**config.mk**
```make
export PLATFORM = ihp-sg13g2
export DESIGN_NAME = fetch_sequencer
export DESIGN_NICKNAME = d
export VERILOG_FILES = /design/src/rtl/fetch_sequencer.sv
export SDC_FILE = /design/constraint.sdc
export NUM_CORES = 1
export LEC_CHECK = 0
export ABC_AREA = 1
export BUFFER_PORTS_ARGS = -buffer_cell sg13g2_buf_4
export CAP_MARGIN = 20
export CORE_MARGIN = 25
export CORE_UTILIZATION = 55
export DETAILED_ROUTE_END_ITERATION = 8
export PLACE_DENSITY = 0.81
export SLEW_MARGIN = 20
export SYNTH_ARGS = -nofsm -noshare
export SYNTH_HDL_FRONTEND = slang
export SYNTH_SLANG_ARGS = --single-unit
```
**constraint.sdc**
```tcl
create_clock -name clk -period 3.12 [get_ports clk]
set_input_delay 0.468 -clock clk [delete_from_list [all_inputs] [get_ports clk]]
set_output_delay 0.468 -clock clk [all_outputs]
set_load 0.05 [all_outputs]
```
**src/rtl/fetch_sequencer.sv**
```systemverilog
// Fetch sequencer: owns the PC and the IF/ID register, sequencing fetches against a
// variable-latency instruction memory with redirect, stall and halt handling.
//
// state   | meaning
// --------+-------------------------------------------------------------
// S_FETCH | request at pc, expecting a single-cycle hit
// S_WAIT  | miss outstanding, address held until imem_rdy
// S_REDIR | redirect captured during a miss, draining the old request
// S_HALT  | HLT retired, no requests until reset
module fetch_sequencer #(
  parameter logic [15:0] RESET_PC = 16'h0000,
  parameter logic [15:0] PC_INC   = 16'h0002
) (
  input  logic        clk,
  input  logic        rst,
  output logic        imem_req,
  output logic [15:0] imem_addr,
  input  logic        imem_rdy,
  input  logic [15:0] imem_data,
  input  logic        stall,
  input  logic        br_taken,
  input  logic [15:0] br_target,
  input  logic        hlt_dec,
  output logic [15:0] pc_out,
  output logic [15:0] instr_id,
  output logic [15:0] pcp2_id,
  output logic        valid_id,
  output logic        halted
);

  typedef enum logic [1:0] {S_FETCH, S_WAIT, S_REDIR, S_HALT} state_t;

  state_t      r_state, w_state_nxt;
  logic [15:0] r_pc, w_pc_nxt;
  logic [15:0] r_instr, w_instr_nxt;
  logic [15:0] r_pcp2, w_pcp2_nxt;
  logic [15:0] r_redir_pc, w_redir_pc_nxt;
  logic        r_valid, w_valid_nxt;
  logic        r_halted, w_halted_nxt;
  logic        r_halt_pend, w_halt_pend_nxt;

  logic [15:0] w_pc_inc;
  logic [15:0] w_target;
  logic        w_br;
  logic        w_hlt;

  assign w_pc_inc = r_pc + PC_INC;
  assign w_target = {br_target[15:1], 1'b0};
  // Stall masks decode events; decode re-presents them once the stall clears.
  assign w_br     = br_taken & ~stall;
  assign w_hlt    = hlt_dec & ~stall;

  always_comb begin
    w_state_nxt     = r_state;
    w_pc_nxt        = r_pc;
    w_instr_nxt     = r_instr;
    w_pcp2_nxt      = r_pcp2;
    w_redir_pc_nxt  = r_redir_pc;
    w_valid_nxt     = r_valid;
    w_halted_nxt    = r_halted;
    w_halt_pend_nxt = r_halt_pend;
    case (r_state)
      S_FETCH, S_WAIT: begin
        if (imem_rdy) begin
          if (r_state == S_WAIT && r_halt_pend) begin
            w_state_nxt     = S_HALT;
            w_valid_nxt     = 1'b0;
            w_halted_nxt    = 1'b1;
            w_halt_pend_nxt = 1'b0;
          end else begin
            w_state_nxt = S_FETCH;
            if (!stall) begin
              if (w_br) begin
                w_pc_nxt    = w_target;
                w_valid_nxt = 1'b0;
              end else if (w_hlt) begin
                w_state_nxt  = S_HALT;
                w_valid_nxt  = 1'b0;
                w_halted_nxt = 1'b1;
              end else begin
                w_instr_nxt = imem_data;
                w_pcp2_nxt  = w_pc_inc;
                w_valid_nxt = 1'b1;
                w_pc_nxt    = w_pc_inc;
              end
            end
          end
        end else begin
          w_state_nxt = S_WAIT;
          if (!stall) begin
            w_valid_nxt = 1'b0;
            if (w_br) begin
              w_redir_pc_nxt  = w_target;
              w_state_nxt     = S_REDIR;
              w_halt_pend_nxt = 1'b0;
            end else if (w_hlt) begin
              w_halt_pend_nxt = 1'b1;
            end
          end
        end
      end
      S_REDIR: begin
        w_valid_nxt = 1'b0;
        if (w_br) w_redir_pc_nxt = w_target;
        if (imem_rdy) begin
          w_pc_nxt    = w_br ? w_target : r_redir_pc;
          w_state_nxt = S_FETCH;
        end
      end
      S_HALT: begin
        w_valid_nxt  = 1'b0;
        w_halted_nxt = 1'b1;
      end
    endcase
  end

  always_ff @(posedge clk) begin
    if (rst) begin
      r_state     <= S_FETCH;
      r_pc        <= RESET_PC;
      r_instr     <= 16'h0000;
      r_pcp2      <= 16'h0000;
      r_redir_pc  <= 16'h0000;
      r_valid     <= 1'b0;
      r_halted    <= 1'b0;
      r_halt_pend <= 1'b0;
    end else begin
      r_state     <= w_state_nxt;
      r_pc        <= w_pc_nxt;
      r_instr     <= w_instr_nxt;
      r_pcp2      <= w_pcp2_nxt;
      r_redir_pc  <= w_redir_pc_nxt;
      r_valid     <= w_valid_nxt;
      r_halted    <= w_halted_nxt;
      r_halt_pend <= w_halt_pend_nxt;
    end
  end

  assign imem_req  = ~rst & (r_state != S_HALT);
  assign imem_addr = r_pc;
  assign pc_out    = r_pc;
  assign instr_id  = r_instr;
  assign pcp2_id   = r_pcp2;
  assign valid_id  = r_valid;
  assign halted    = r_halted;

endmodule

```
**ihp-sg13g2_excerpts/config.mk**
```make
# From ihp-sg13g2/config.mk (excerpt)
# The design's config.mk overrides what is set with ?=.
export DONT_USE_CELLS += \
sg13g2_lgcp_1 \
sg13g2_sighold \
sg13g2_slgcp_1 \
sg13g2_dfrbp_2
export IO_PLACER_V ?= Metal2
export IO_PLACER_H ?= Metal3
export MIN_ROUTING_LAYER    ?= Metal2
export MAX_ROUTING_LAYER    ?= Metal5
```
**ihp-sg13g2_excerpts/tech.lef**
```lef
# From ihp-sg13g2/lef/sg13g2_tech.lef (excerpt)
LAYER Metal1
  TYPE ROUTING ;
  DIRECTION HORIZONTAL ;
  PITCH 0.42 ;
  WIDTH 0.16 ;
END Metal1
LAYER Metal2
  TYPE ROUTING ;
  DIRECTION VERTICAL ;
  PITCH 0.48 ;
  WIDTH 0.20 ;
END Metal2
LAYER Metal3
  TYPE ROUTING ;
  DIRECTION HORIZONTAL ;
  PITCH 0.42 ;
  WIDTH 0.20 ;
END Metal3
LAYER Metal4
  TYPE ROUTING ;
  DIRECTION VERTICAL ;
  PITCH 0.48 ;
  WIDTH 0.20 ;
END Metal4
LAYER Metal5
  TYPE ROUTING ;
  DIRECTION HORIZONTAL ;
  PITCH 0.42 ;
  WIDTH 0.20 ;
END Metal5
# From ihp-sg13g2/lef/sg13g2_stdcell.lef (excerpt)
SITE CoreSite
  CLASS CORE ;
  SIZE 0.48 BY 3.78 ;
END CoreSite
```
**ihp-sg13g2_excerpts/setRC.tcl**
```tcl
# From ihp-sg13g2/setRC.tcl (excerpt)
# kohm/um and pF/um, for estimates until the routed wires are extracted.
set_layer_rc -layer Metal2 -resistance 2.53519E-03 -capacitance 1.69121E-04
set_layer_rc -layer Metal3 -resistance 1.54329E-03 -capacitance 1.82832E-04
set_layer_rc -layer Metal4 -resistance 6.31424E-04 -capacitance 1.66454E-04
set_layer_rc -layer Metal5 -resistance 6.84051E-04 -capacitance 8.57431E-05
set_wire_rc -signal -resistance 2.07259E-03 -capacitance 1.73072E-04
set_wire_rc -clock -resistance 2.48603E-03 -capacitance 1.44812E-04
```
**ihp-sg13g2_excerpts/cells.lib**
```liberty
/* Excerpt of the cell library that the flow read, with its values unchanged. It holds, for a
   selection of cell families, the type with the most total area after synthesis of run 1. It also
   covers part of the worst setup path after layout of run 1. Delay tables are given for some arcs
   of that path, cut to the rows and columns near its slews and loads. Where several tables fit an
   arc's edges, the slowest sets its delay; tables that set no delay on this path are left out.
   Further tables are examples, with their first few index points only. Other cells, attributes and
   tables are omitted. */
/* ihp-sg13g2/lib/sg13g2_stdcell_typ_1p20V_25C.lib */
library (sg13g2_stdcell_typ_1p20V_25C) {
  delay_model : table_lookup;
  capacitive_load_unit (1,pf);
  leakage_power_unit : "1pW";
  time_unit : "1ns";
  voltage_unit : "1V";
  nom_temperature : 25;
  nom_voltage : 1.2;
  operating_conditions (sg13g2_stdcell_typ_1p20V_25C) {
    process : 1;
    temperature : 25;
    voltage : 1.2;
  }
  lu_table_template (TIMING_DELAY_7x7ds1) {
    variable_1 : input_net_transition;
    variable_2 : total_output_net_capacitance;
  }
  power_lut_template (passive_POWER_7x1ds1) {
    variable_1 : input_transition_time;
  }
  cell (sg13g2_a21oi_1) {
    area : 9.072;
    cell_leakage_power : 114.477;
    pin (Y) {
      direction : "output";
      function : "!((A1*A2)+B1)";
      timing () {
        related_pin : "B1";
        timing_sense : negative_unate;
        timing_type : combinational;
        when : "(A1 * !A2)";
        cell_fall (TIMING_DELAY_7x7ds1) {
          index_1 ("0.0186, 0.0966, 0.174");
          index_2 ("0.001, 0.0234");
          values ( \
            "0.0222611, 0.0743531", \
            "0.0440485, 0.120523", \
            "0.0556424, 0.155019" \
          );
        }
      }
    }
    pin (A1) {
      direction : "input";
      capacitance : 0.00301392;
    }
    pin (A2) {
      direction : "input";
      capacitance : 0.00304949;
    }
    pin (B1) {
      direction : "input";
      capacitance : 0.00287829;
    }
  }
  cell (sg13g2_buf_1) {
    area : 7.2576;
    pin (X) {
      direction : "output";
      function : "A";
      timing () {
        related_pin : "A";
        timing_sense : positive_unate;
        timing_type : combinational;
        cell_fall (TIMING_DELAY_7x7ds1) {
          index_1 ("0.0186, 0.0966, 0.174, 0.3294, 0.6408");
          index_2 ("0.0234, 0.039, 0.0648");
          values ( \
            "0.107891, 0.142774, 0.200168", \
            "0.142136, 0.177085, 0.234525", \
            "0.163464, 0.198522, 0.256115", \
            "0.194589, 0.229552, 0.287209", \
            "0.237272, 0.27227, 0.32979" \
          );
        }
      }
    }
    pin (A) {
      direction : "input";
      capacitance : 0.00226339;
    }
  }
  cell (sg13g2_dfrbpq_1) {
    area : 48.9888;
    cell_leakage_power : 510.516;
    pin (Q) {
      direction : "output";
      function : "IQ";
    }
    pin (CLK) {
      direction : "input";
      capacitance : 0.00276968;
      internal_power () {
        rise_power (passive_POWER_7x1ds1) {
          index_1 ("0.0186, 0.0966");
          values ( \
            "0.0110468, 0.0106605" \
          );
        }
      }
    }
    pin (D) {
      direction : "input";
      capacitance : 0.00141962;
    }
    pin (RESET_B) {
      direction : "input";
      capacitance : 0.00508666;
    }
    ff (IQ,IQN) {
      clear : "RESET_B'";
      clocked_on : "CLK";
      next_state : "D";
    }
  }
  cell (sg13g2_inv_1) {
    area : 5.4432;
    pin (Y) {
      direction : "output";
      function : "!(A)";
      timing () {
        related_pin : "A";
        timing_sense : negative_unate;
        timing_type : combinational;
        cell_fall (TIMING_DELAY_7x7ds1) {
          index_1 ("0.0186, 0.0966");
          index_2 ("0.001, 0.0234, 0.039, 0.0648");
          values ( \
            "0.0198838, 0.0721482, 0.106608, 0.163526", \
            "0.0396842, 0.11785, 0.155482, 0.21366" \
          );
        }
      }
    }
    pin (A) {
      direction : "input";
      capacitance : 0.00286745;
    }
  }
  cell (sg13g2_nand2_1) {
    area : 7.2576;
    pin (Y) {
      direction : "output";
      function : "!(A*B)";
      timing () {
        related_pin : "A";
        timing_sense : negative_unate;
        timing_type : combinational;
        cell_rise (TIMING_DELAY_7x7ds1) {
          index_1 ("0.0186, 0.0966, 0.174");
          index_2 ("0.001, 0.0234");
          values ( \
            "0.022718, 0.0868603", \
            "0.0437056, 0.129513", \
            "0.0541793, 0.163308" \
          );
        }
      }
    }
    pin (A) {
      direction : "input";
      capacitance : 0.00288593;
    }
    pin (B) {
      direction : "input";
      capacitance : 0.00297812;
    }
  }
  cell (sg13g2_nor2_1) {
    area : 7.2576;
    pin (Y) {
      direction : "output";
      function : "!(A+B)";
      timing () {
        related_pin : "B";
        timing_sense : negative_unate;
        timing_type : combinational;
        cell_rise (TIMING_DELAY_7x7ds1) {
          index_1 ("0.0966, 0.174");
          index_2 ("0.001, 0.0234");
          values ( \
            "0.0583183, 0.203188", \
            "0.0706742, 0.236449" \
          );
        }
      }
    }
    pin (A) {
      direction : "input";
      capacitance : 0.00304068;
    }
    pin (B) {
      direction : "input";
      capacitance : 0.00291906;
    }
  }
  cell (sg13g2_o21ai_1) {
    area : 9.072;
    cell_leakage_power : 126.64;
    pin (Y) {
      direction : "output";
      function : "!((A1+A2)*B1)";
      timing () {
        related_pin : "A2";
        timing_sense : negative_unate;
        timing_type : combinational;
        cell_rise (TIMING_DELAY_7x7ds1) {
          index_1 ("0.0966, 0.174, 0.3294");
          index_2 ("0.001, 0.0234, 0.039");
          values ( \
            "0.0878974, 0.251992, 0.359716", \
            "0.108542, 0.286795, 0.394957", \
            "0.138326, 0.351492, 0.466028" \
          );
        }
      }
    }
    pin (A1) {
      direction : "input";
      capacitance : 0.00337155;
    }
    pin (A2) {
      direction : "input";
      capacitance : 0.0033406;
    }
    pin (B1) {
      direction : "input";
      capacitance : 0.00320963;
    }
  }
}
```
-- The excerpt's cells in the synthesized netlist of run 1
- cells by type (cell ; number ; area of all instances (um^2)):
    dfrbpq_1 ; 69 ; 3380.2
    a21oi_1 ; 82 ; 743.9
    o21ai_1 ; 62 ; 562.5
    inv_1 ; 69 ; 375.6
    buf_1 ; 38 ; 275.8
    nor2_1 ; 27 ; 196.0
    nand2_1 ; 25 ; 181.4
    other types (19) ; 60 ; 693.0
    total ; 432 ; 6408.4

-- Cell delays on the worst setup path of the routed design of run 1
With extracted wires. A load is pins plus wire; the timer also models wire resistance, so a delay can differ from the table's value at that load.
- kind: in2reg
- arrival at the input port: 0.4680 ns
- arc by arc (cell ; pins ; transitions ; wire delay to the input (ns) ; input slew (ns) ; fanout ; output load (pF) ; arc delay (ns)):
    buf_4 ; A -> X ; rise -> rise ; 0.0001 ; 0.0002 ; 3 ; 0.0135 ; 0.0712
    inv_1 ; A -> Y ; rise -> fall ; 0.0001 ; 0.0296 ; 4 ; 0.0198 ; 0.0695
    nand2_1 ; A -> Y ; fall -> rise ; 0.0002 ; 0.0675 ; 2 ; 0.0077 ; 0.0591
    inv_1 ; A -> Y ; rise -> fall ; 0.0000 ; 0.0484 ; 7 ; 0.0302 ; 0.1051
    nor2_1 ; B -> Y ; fall -> rise ; 0.0001 ; 0.0994 ; 1 ; 0.0056 ; 0.0888
    nand3_1 ; C -> Y ; rise -> fall ; 0.0001 ; 0.0760 ; 4 ; 0.0240 ; 0.2189
    buf_1 ; A -> X ; fall -> fall ; 0.0006 ; 0.2204 ; 8 ; 0.0339 ; 0.1960
    buf_1 ; A -> X ; fall -> fall ; 0.0006 ; 0.1120 ; 7 ; 0.0295 ; 0.1598
    buf_1 ; A -> X ; fall -> fall ; 0.0003 ; 0.0975 ; 8 ; 0.0323 ; 0.1620
    buf_1 ; A -> X ; fall -> fall ; 0.0005 ; 0.1058 ; 8 ; 0.0338 ; 0.1678
    o21ai_1 ; A2 -> Y ; fall -> rise ; 0.0001 ; 0.1106 ; 1 ; 0.0061 ; 0.1293
    a21oi_1 ; B1 -> Y ; rise -> fall ; 0.0000 ; 0.1044 ; 1 ; 0.0057 ; 0.0618
- arrival time: 1.9602 ns
- data required time: 3.3242 ns
- slack: 1.3640 ns

==> impl_metrics.ini, run 1 <==
[setup_path]
rrSetupSlack_ns = 1.37
cp-start-kind = input pin
cp_data_required_time_ns = 3.32
critPathCaptureType = register
reg2regPathDepth = 8
worstSetupPathType = input pin to register
arrival_ns = 1.96
cp_max_fo = 8

[sta]
maxSlewViolCount = 0
period_minus_slack_ns = 1.756
rsz0062_at_grt = false
finalSetupViolCount = 0
relSlewSlack_pct = 85.59
fin_tns_setup_ns = 0
worst_pin_slew_ns = 0.3614
worst_slack_ns = 1.364
fmax_mhz = 569.5
drv_fanout = 1
hold_ws_ns = 0.2907
hold_viol = 0
skew_ns = 0.002448
period_share_pct = 56.28

[placement]
postPlaceCellArea_mm2 = 0.008323
gp_congestion = 0.4924
hpwlAfterDp_um = 11870
place_ws_ns = 1.046
dp.cells = 594
portBuffers = 103

[run_status]
status = finished with violations
violations = fanout limit

[clocking]
cts_setup_buffers = 0
cts_resized = 0
clockBufferDepth = 2
cts_buffers = 17
htreeDepth = 4
cts-root-buf = buf_4
cts_tree = done
clkLatencyLatePin_ns = 0.33
cts_sinks = 69
clk_pin_slew_ns = 0.03
cts-hold-fix-buffers = 0

[routing]
wl_per_cell_um = 23.34
dr.pass1.iters = 4
antenna_left = 0
drc = 0
drt_iter0_markers = 253
vias = 3357
wl_um = 14520
viasPerCell = 5.397

[die]
rows = 28
die_h_um = 157.9
num_tap_cells = 0
pin_count = 105
die-area_mm2 = 0.02495
die_w_um = 157.9
start_util_pct = 56.57
core_mm2 = 0.01133

[run]
drv_cap = 0

[global_routing]
antenna_found_initial = 0
grtUsageTotal_pct = 8.349
grt_overflow = 0
grt_pass1_vias = 3495
grt_pass1_wl_um = 22870
grt_max_degree = 17

[power_and_ir_drop]
p_total_mw = 2.402
powerDensity_mw_per_mm2 = 273.7
ir_worst_vdd_uv = 3602
leakage_nw = 218.7

[min_path]
hold_path_class = register to register
min_path_cells = 2

[yosys]
yosys.area.top_type = dfrbpq_1
synth.top_cells.by_area = dfrbpq_1 53%, a21oi_1 12%, o21ai_1 8.8%
synth_comb_area_leader = compound AO/OA/AOI/OAI gates
ys_seq_area_share_pct = 52.75
syn_area_mm2 = 0.006408
synth-seq-cells = 69
synth_mux_area_share_pct = 0
syn-instance-count = 432
synth_compound_area_share_pct = 23.39
synth_cell_types = 26
synth-simple-area-share_pct = 11.64
syn_avg_cell_area_um2 = 14.83
yosysWarnings = 1
synthXorXnorAreaFrac_pct = 1.586
yosysTopAreaCellShare_pct = 52.75

[layout]
final_nets = 651
antenna_cells = 0
post-route-util_pct = 77.45
instances_no_fill = 622
areaGrowthSynthToFinish_pct = 36.92
drive_above_1_share_pct = 20.74
stdcell_area_mm2 = 0.008774
[layer usage]
layer | global-route usage (%) | vias to the layer above | part of all wire [%] | wire, um
Metal1 | - | 1773 | - | -
Metal2 | 22.13 | 1493 | 56 | 8106
Metal3 | 12.13 | 91 | 41 | 5897
Metal4 | 0.3543 | 0 | 3.5 | 514
Metal5 | 0 | - | 0 | 0
[cells in the final DEF (no fill, tap or decap), types with 11 or more instances in the layout]
cell type  count
o21ai_1       62
a21oi_1       82
dfrbpq_1      69
buf_4        104
buf_8         16
tiehi         69
nor2_1        27
buf_1         31
inv_1         80
nand2_1       25
nand3_1       11
[layout make-up]
class,instances,area (um2)
clock buffers,17,391.9
multi-input cells,253,2346
flip-flops and latches,69,3380
fillers,524,2555
clock inverters,11,59.88
repair buffers,134,1720
inverters,69,375.6
tie cells,69,500.8
[synthesized netlist by cell type]
cell type,n
a21oi_1,82
dfrbpq_1,69
inv_1,69
o21ai_1,62
buf_1,38
nor2_1,27
nand2_1,25
nand3_1,11
a221oi_1,8
nor2b_1,5
xnor2_1,5
nand2_2,4
and2_1,3
nand4_1,3
nor3_1,3
nor3_2,3
a21o_1,2
a21oi_2,2
a22oi_1,2
nand2b_1,2
xor2_1,2
and3_1,1
buf_2,1
buf_4,1
nand3b_1,1
tiehi,1
[kinds of logic (layout without fill, tap and decap cells)]
| logic type | after synthesis | after routing |
|---|---|---|
| buffers and inverters | 109 | 231 |
| DFF | 69 | 69 |
| other | 1 | 69 |
| AOI/OAI and AO/OA | 158 | 158 |
| xor gates and xnor gates | 7 | 7 |
| and+or+nand+nor | 88 | 88 |
[power breakdown]
group,switching (mW),total (mW),internal (mW)
registers,0.0376,1.33,1.29
logic,0.276,0.426,0.150
clock network,0.251,0.648,0.397
[final timing paths]
check / start / end
hold reg to reg: r_redir_pc[13]$_SDFFE_PP0P_ / r_redir_pc[13]$_SDFFE_PP0P_
setup / recovery: stall / instr_id[14]$_SDFFE_PP0P_
hold / removal: r_redir_pc[13]$_SDFFE_PP0P_ / r_redir_pc[13]$_SDFFE_PP0P_
setup reg to reg: imem_addr[1]$_SDFFE_PP0P_ / imem_addr[12]$_SDFFE_PP0P_
[flip-flops by register name (all words and copies together), names as in the netlist]
name         count
valid_id         1
r_redir_pc      16
pcp2_id         16
r_state          2
halted           1
instr_id        16
imem_addr       16
r_halt_pend      1
[worst max-delay path, stage by stage]
cell and delay, ns:
buf_4 0.07, inv_1 0.07, nand2_1 0.06, inv_1 0.11, nor2_1 0.09, nand3_1 0.22, buf_1 0.20, buf_1 0.16
buf_1 0.16, buf_1 0.17, o21ai_1 0.13, a21oi_1 0.06
Power figures use the tool's default switching activity.
==> run 2, diff against run 1 <==
- CORE_UTILIZATION: 55 -> 53
- PLACE_DENSITY: 0.81 -> 0.78
- clock period: 3.12 -> 1.64 ns (I/O delays scaled with it)
==> run 2 against run 1 <==
  * The run still ends with fanout limit unresolved
  * Wire length up 4.4%
  * Critical path depth down 1
  * Sequential share of layout area down 0.64 points
  * Die area up 2.6%
  * Non-clock buffer count up 18
  * Clock skew about the same
  * Largest power group unchanged
  * Highest routed layer unchanged
  * Via count up 3.7%
  * Largest cell class unchanged
  * Register-to-register slack worse by 1.2 ns
  * Setup slack worse by 1.2 ns
  * Critical path type is now register to register
  * Global-route usage down 0.053 points
  * Utilization down 0.34 points
  * Sequential power up 89%
==> impl_metrics.ini, run 2 (same netlist as run 1, synthesis figures left out) <==
[run_status]
status = finished with violations
violations = fanout limit

[routing]
wl_metal2_um = 8487
viasPerCell = 5.438
antenna_left = 0
wl_metal3_um = 6207
wl_um = 15160
dr_wl_metal4_um = 466
drc = 0
wl_per_cell_um = 23.69
drt_iter0_markers = 300
dr.pass1.iters = 4
vias = 3480

[placement]
dp.cells = 607
portBuffers = 103
hpwlAfterDp_um = 12370
gp_congestion = 0.5286
place_ws_ns = 0.1707

[clocking]
cts_buffers = 17
cts_tree = done
clk_pin_slew_ns = 0.03
htreeDepth = 4
clkLatencyLatePin_ns = 0.33
clockBufferDepth = 2
cts-root-buf = buf_4
cts_sinks = 69
cts-hold-fix-buffers = 0

[setup_path]
cp-start-kind = register
critPathCaptureType = register
reg2reg_from = imem_addr[3]$_SDFFE_PP0P_
worstSetupPathType = register to register
cp_max_fo = 5
crit_start = imem_addr[3]$_SDFFE_PP0P_
cp_data_required_time_ns = 1.86
arrival_ns = 1.72

[global_routing]
grtUsageTotal_pct = 8.296
grt_pass1_vias = 3579
grt_pass1_wl_um = 23860
grt_overflow = 0
grt_max_degree = 17
antenna_found_initial = 0

[sta]
hold_viol = 0
worst_slack_ns = 0.1371
period_minus_slack_ns = 1.503
finalSetupViolCount = 0
fmax_mhz = 665.4
drv_fanout = 1
skew_ns = 0.002223
relSlewSlack_pct = 91.43
maxSlewViolCount = 0
worst_pin_slew_ns = 0.2149
fin_tns_setup_ns = 0
rsz0062_at_grt = false
period_share_pct = 91.64
hold_ws_ns = 0.09267

[layout]
areaGrowthSynthToFinish_pct = 39.38
drive_above_1_share_pct = 21.25
final_common_cell = buf_4
final_nets = 669
final_cell_mix = 104 x buf_4, 82 x a21oi_1, 80 x inv_1
antenna_cells = 0
instances_no_fill = 640

[die]
num_tap_cells = 0
die-area_mm2 = 0.02559
core_mm2 = 0.01158
start_util_pct = 55.33
die_h_um = 160.0
die_w_um = 160.0
pin_count = 105
rows = 28

[min_path]
hold_start = rst
hold_path_class = input pin to register

[power_and_ir_drop]
leakage_nw = 232.4
powerDensity_mw_per_mm2 = 515.5
ir_worst_vdd_uv = 6476

[run]
drv_cap = 0
[run 2: cell count changes in the layout (fill, tap and decap cells not counted), sizes merged]
| cell | delta |
|---|---|
| buf | +18 |
[run 2: final timing paths]
kind / to / slack, ns / cells after the start
min: imem_addr[10]$_SDFFE_PP0P_ / 0.09 / 2
max: pcp2_id[15]$_SDFFE_PP0P_ / 0.14 / 11
min reg2reg: instr_id[6]$_SDFFE_PP0P_ / 0.29 / 2
max reg2reg: pcp2_id[15]$_SDFFE_PP0P_ / 0.14 / 11
[run 2: area by class of cell]
| class | count | area (um2) |
|---|---|---|
| Sequential cell | 69 | 3384 |
| Fill cell | 510 | 2651 |
| Multi-Input combinational cell | 253 | 2346 |
| Timing Repair Buffer | 152 | 1874 |
| Tie cell | 69 | 500.8 |
| Clock buffer | 17 | 391.9 |
| Inverter | 69 | 375.6 |
| Clock inverter | 11 | 59.88 |
[run 2: power breakdown]
part	switching, mW	internal, mW	total [mW]
clock	0.487	0.755	1.24
sequential	0.0669	2.46	2.52
combinational	0.544	0.295	0.840
[run 2: per-stage QoR]
stage	cell area [um2]	utilization, %	power [mW]
floorplan	6902	-	3.050
global placement	8441	72.87	3.354
detailed placement	8441	72.87	3.380
CTS	8892	76.77	4.620
global route	8932	77.11	4.774
finish	8932	77.11	4.604
[run 2: timing repair]
action                     CTS  global route
setup endpoints to repair    0             2
gates resized for setup      0             2
setup buffers                0             5
[run 2: critical path, cell delays in order (launching register included)]
cell and delay (ns):
dfrbpq_2 0.21, inv_1 0.07, nor3_2 0.13, nand3_1 0.15, nor3_2 0.14, nand3_1 0.15
nor3_2 0.19, nand3_1 0.12, nand2_1 0.07, nand2_2 0.06, nor2_1 0.06, nor2_1 0.04
[run 2: metal layers]
layer,share of wire (%),global-route usage (%),up-vias
Metal1,-,-,1814
Metal2,56,22.06,1585
Metal3,41,12.04,81
Metal4,3.1,0.2617,0
Metal5,0,0,-
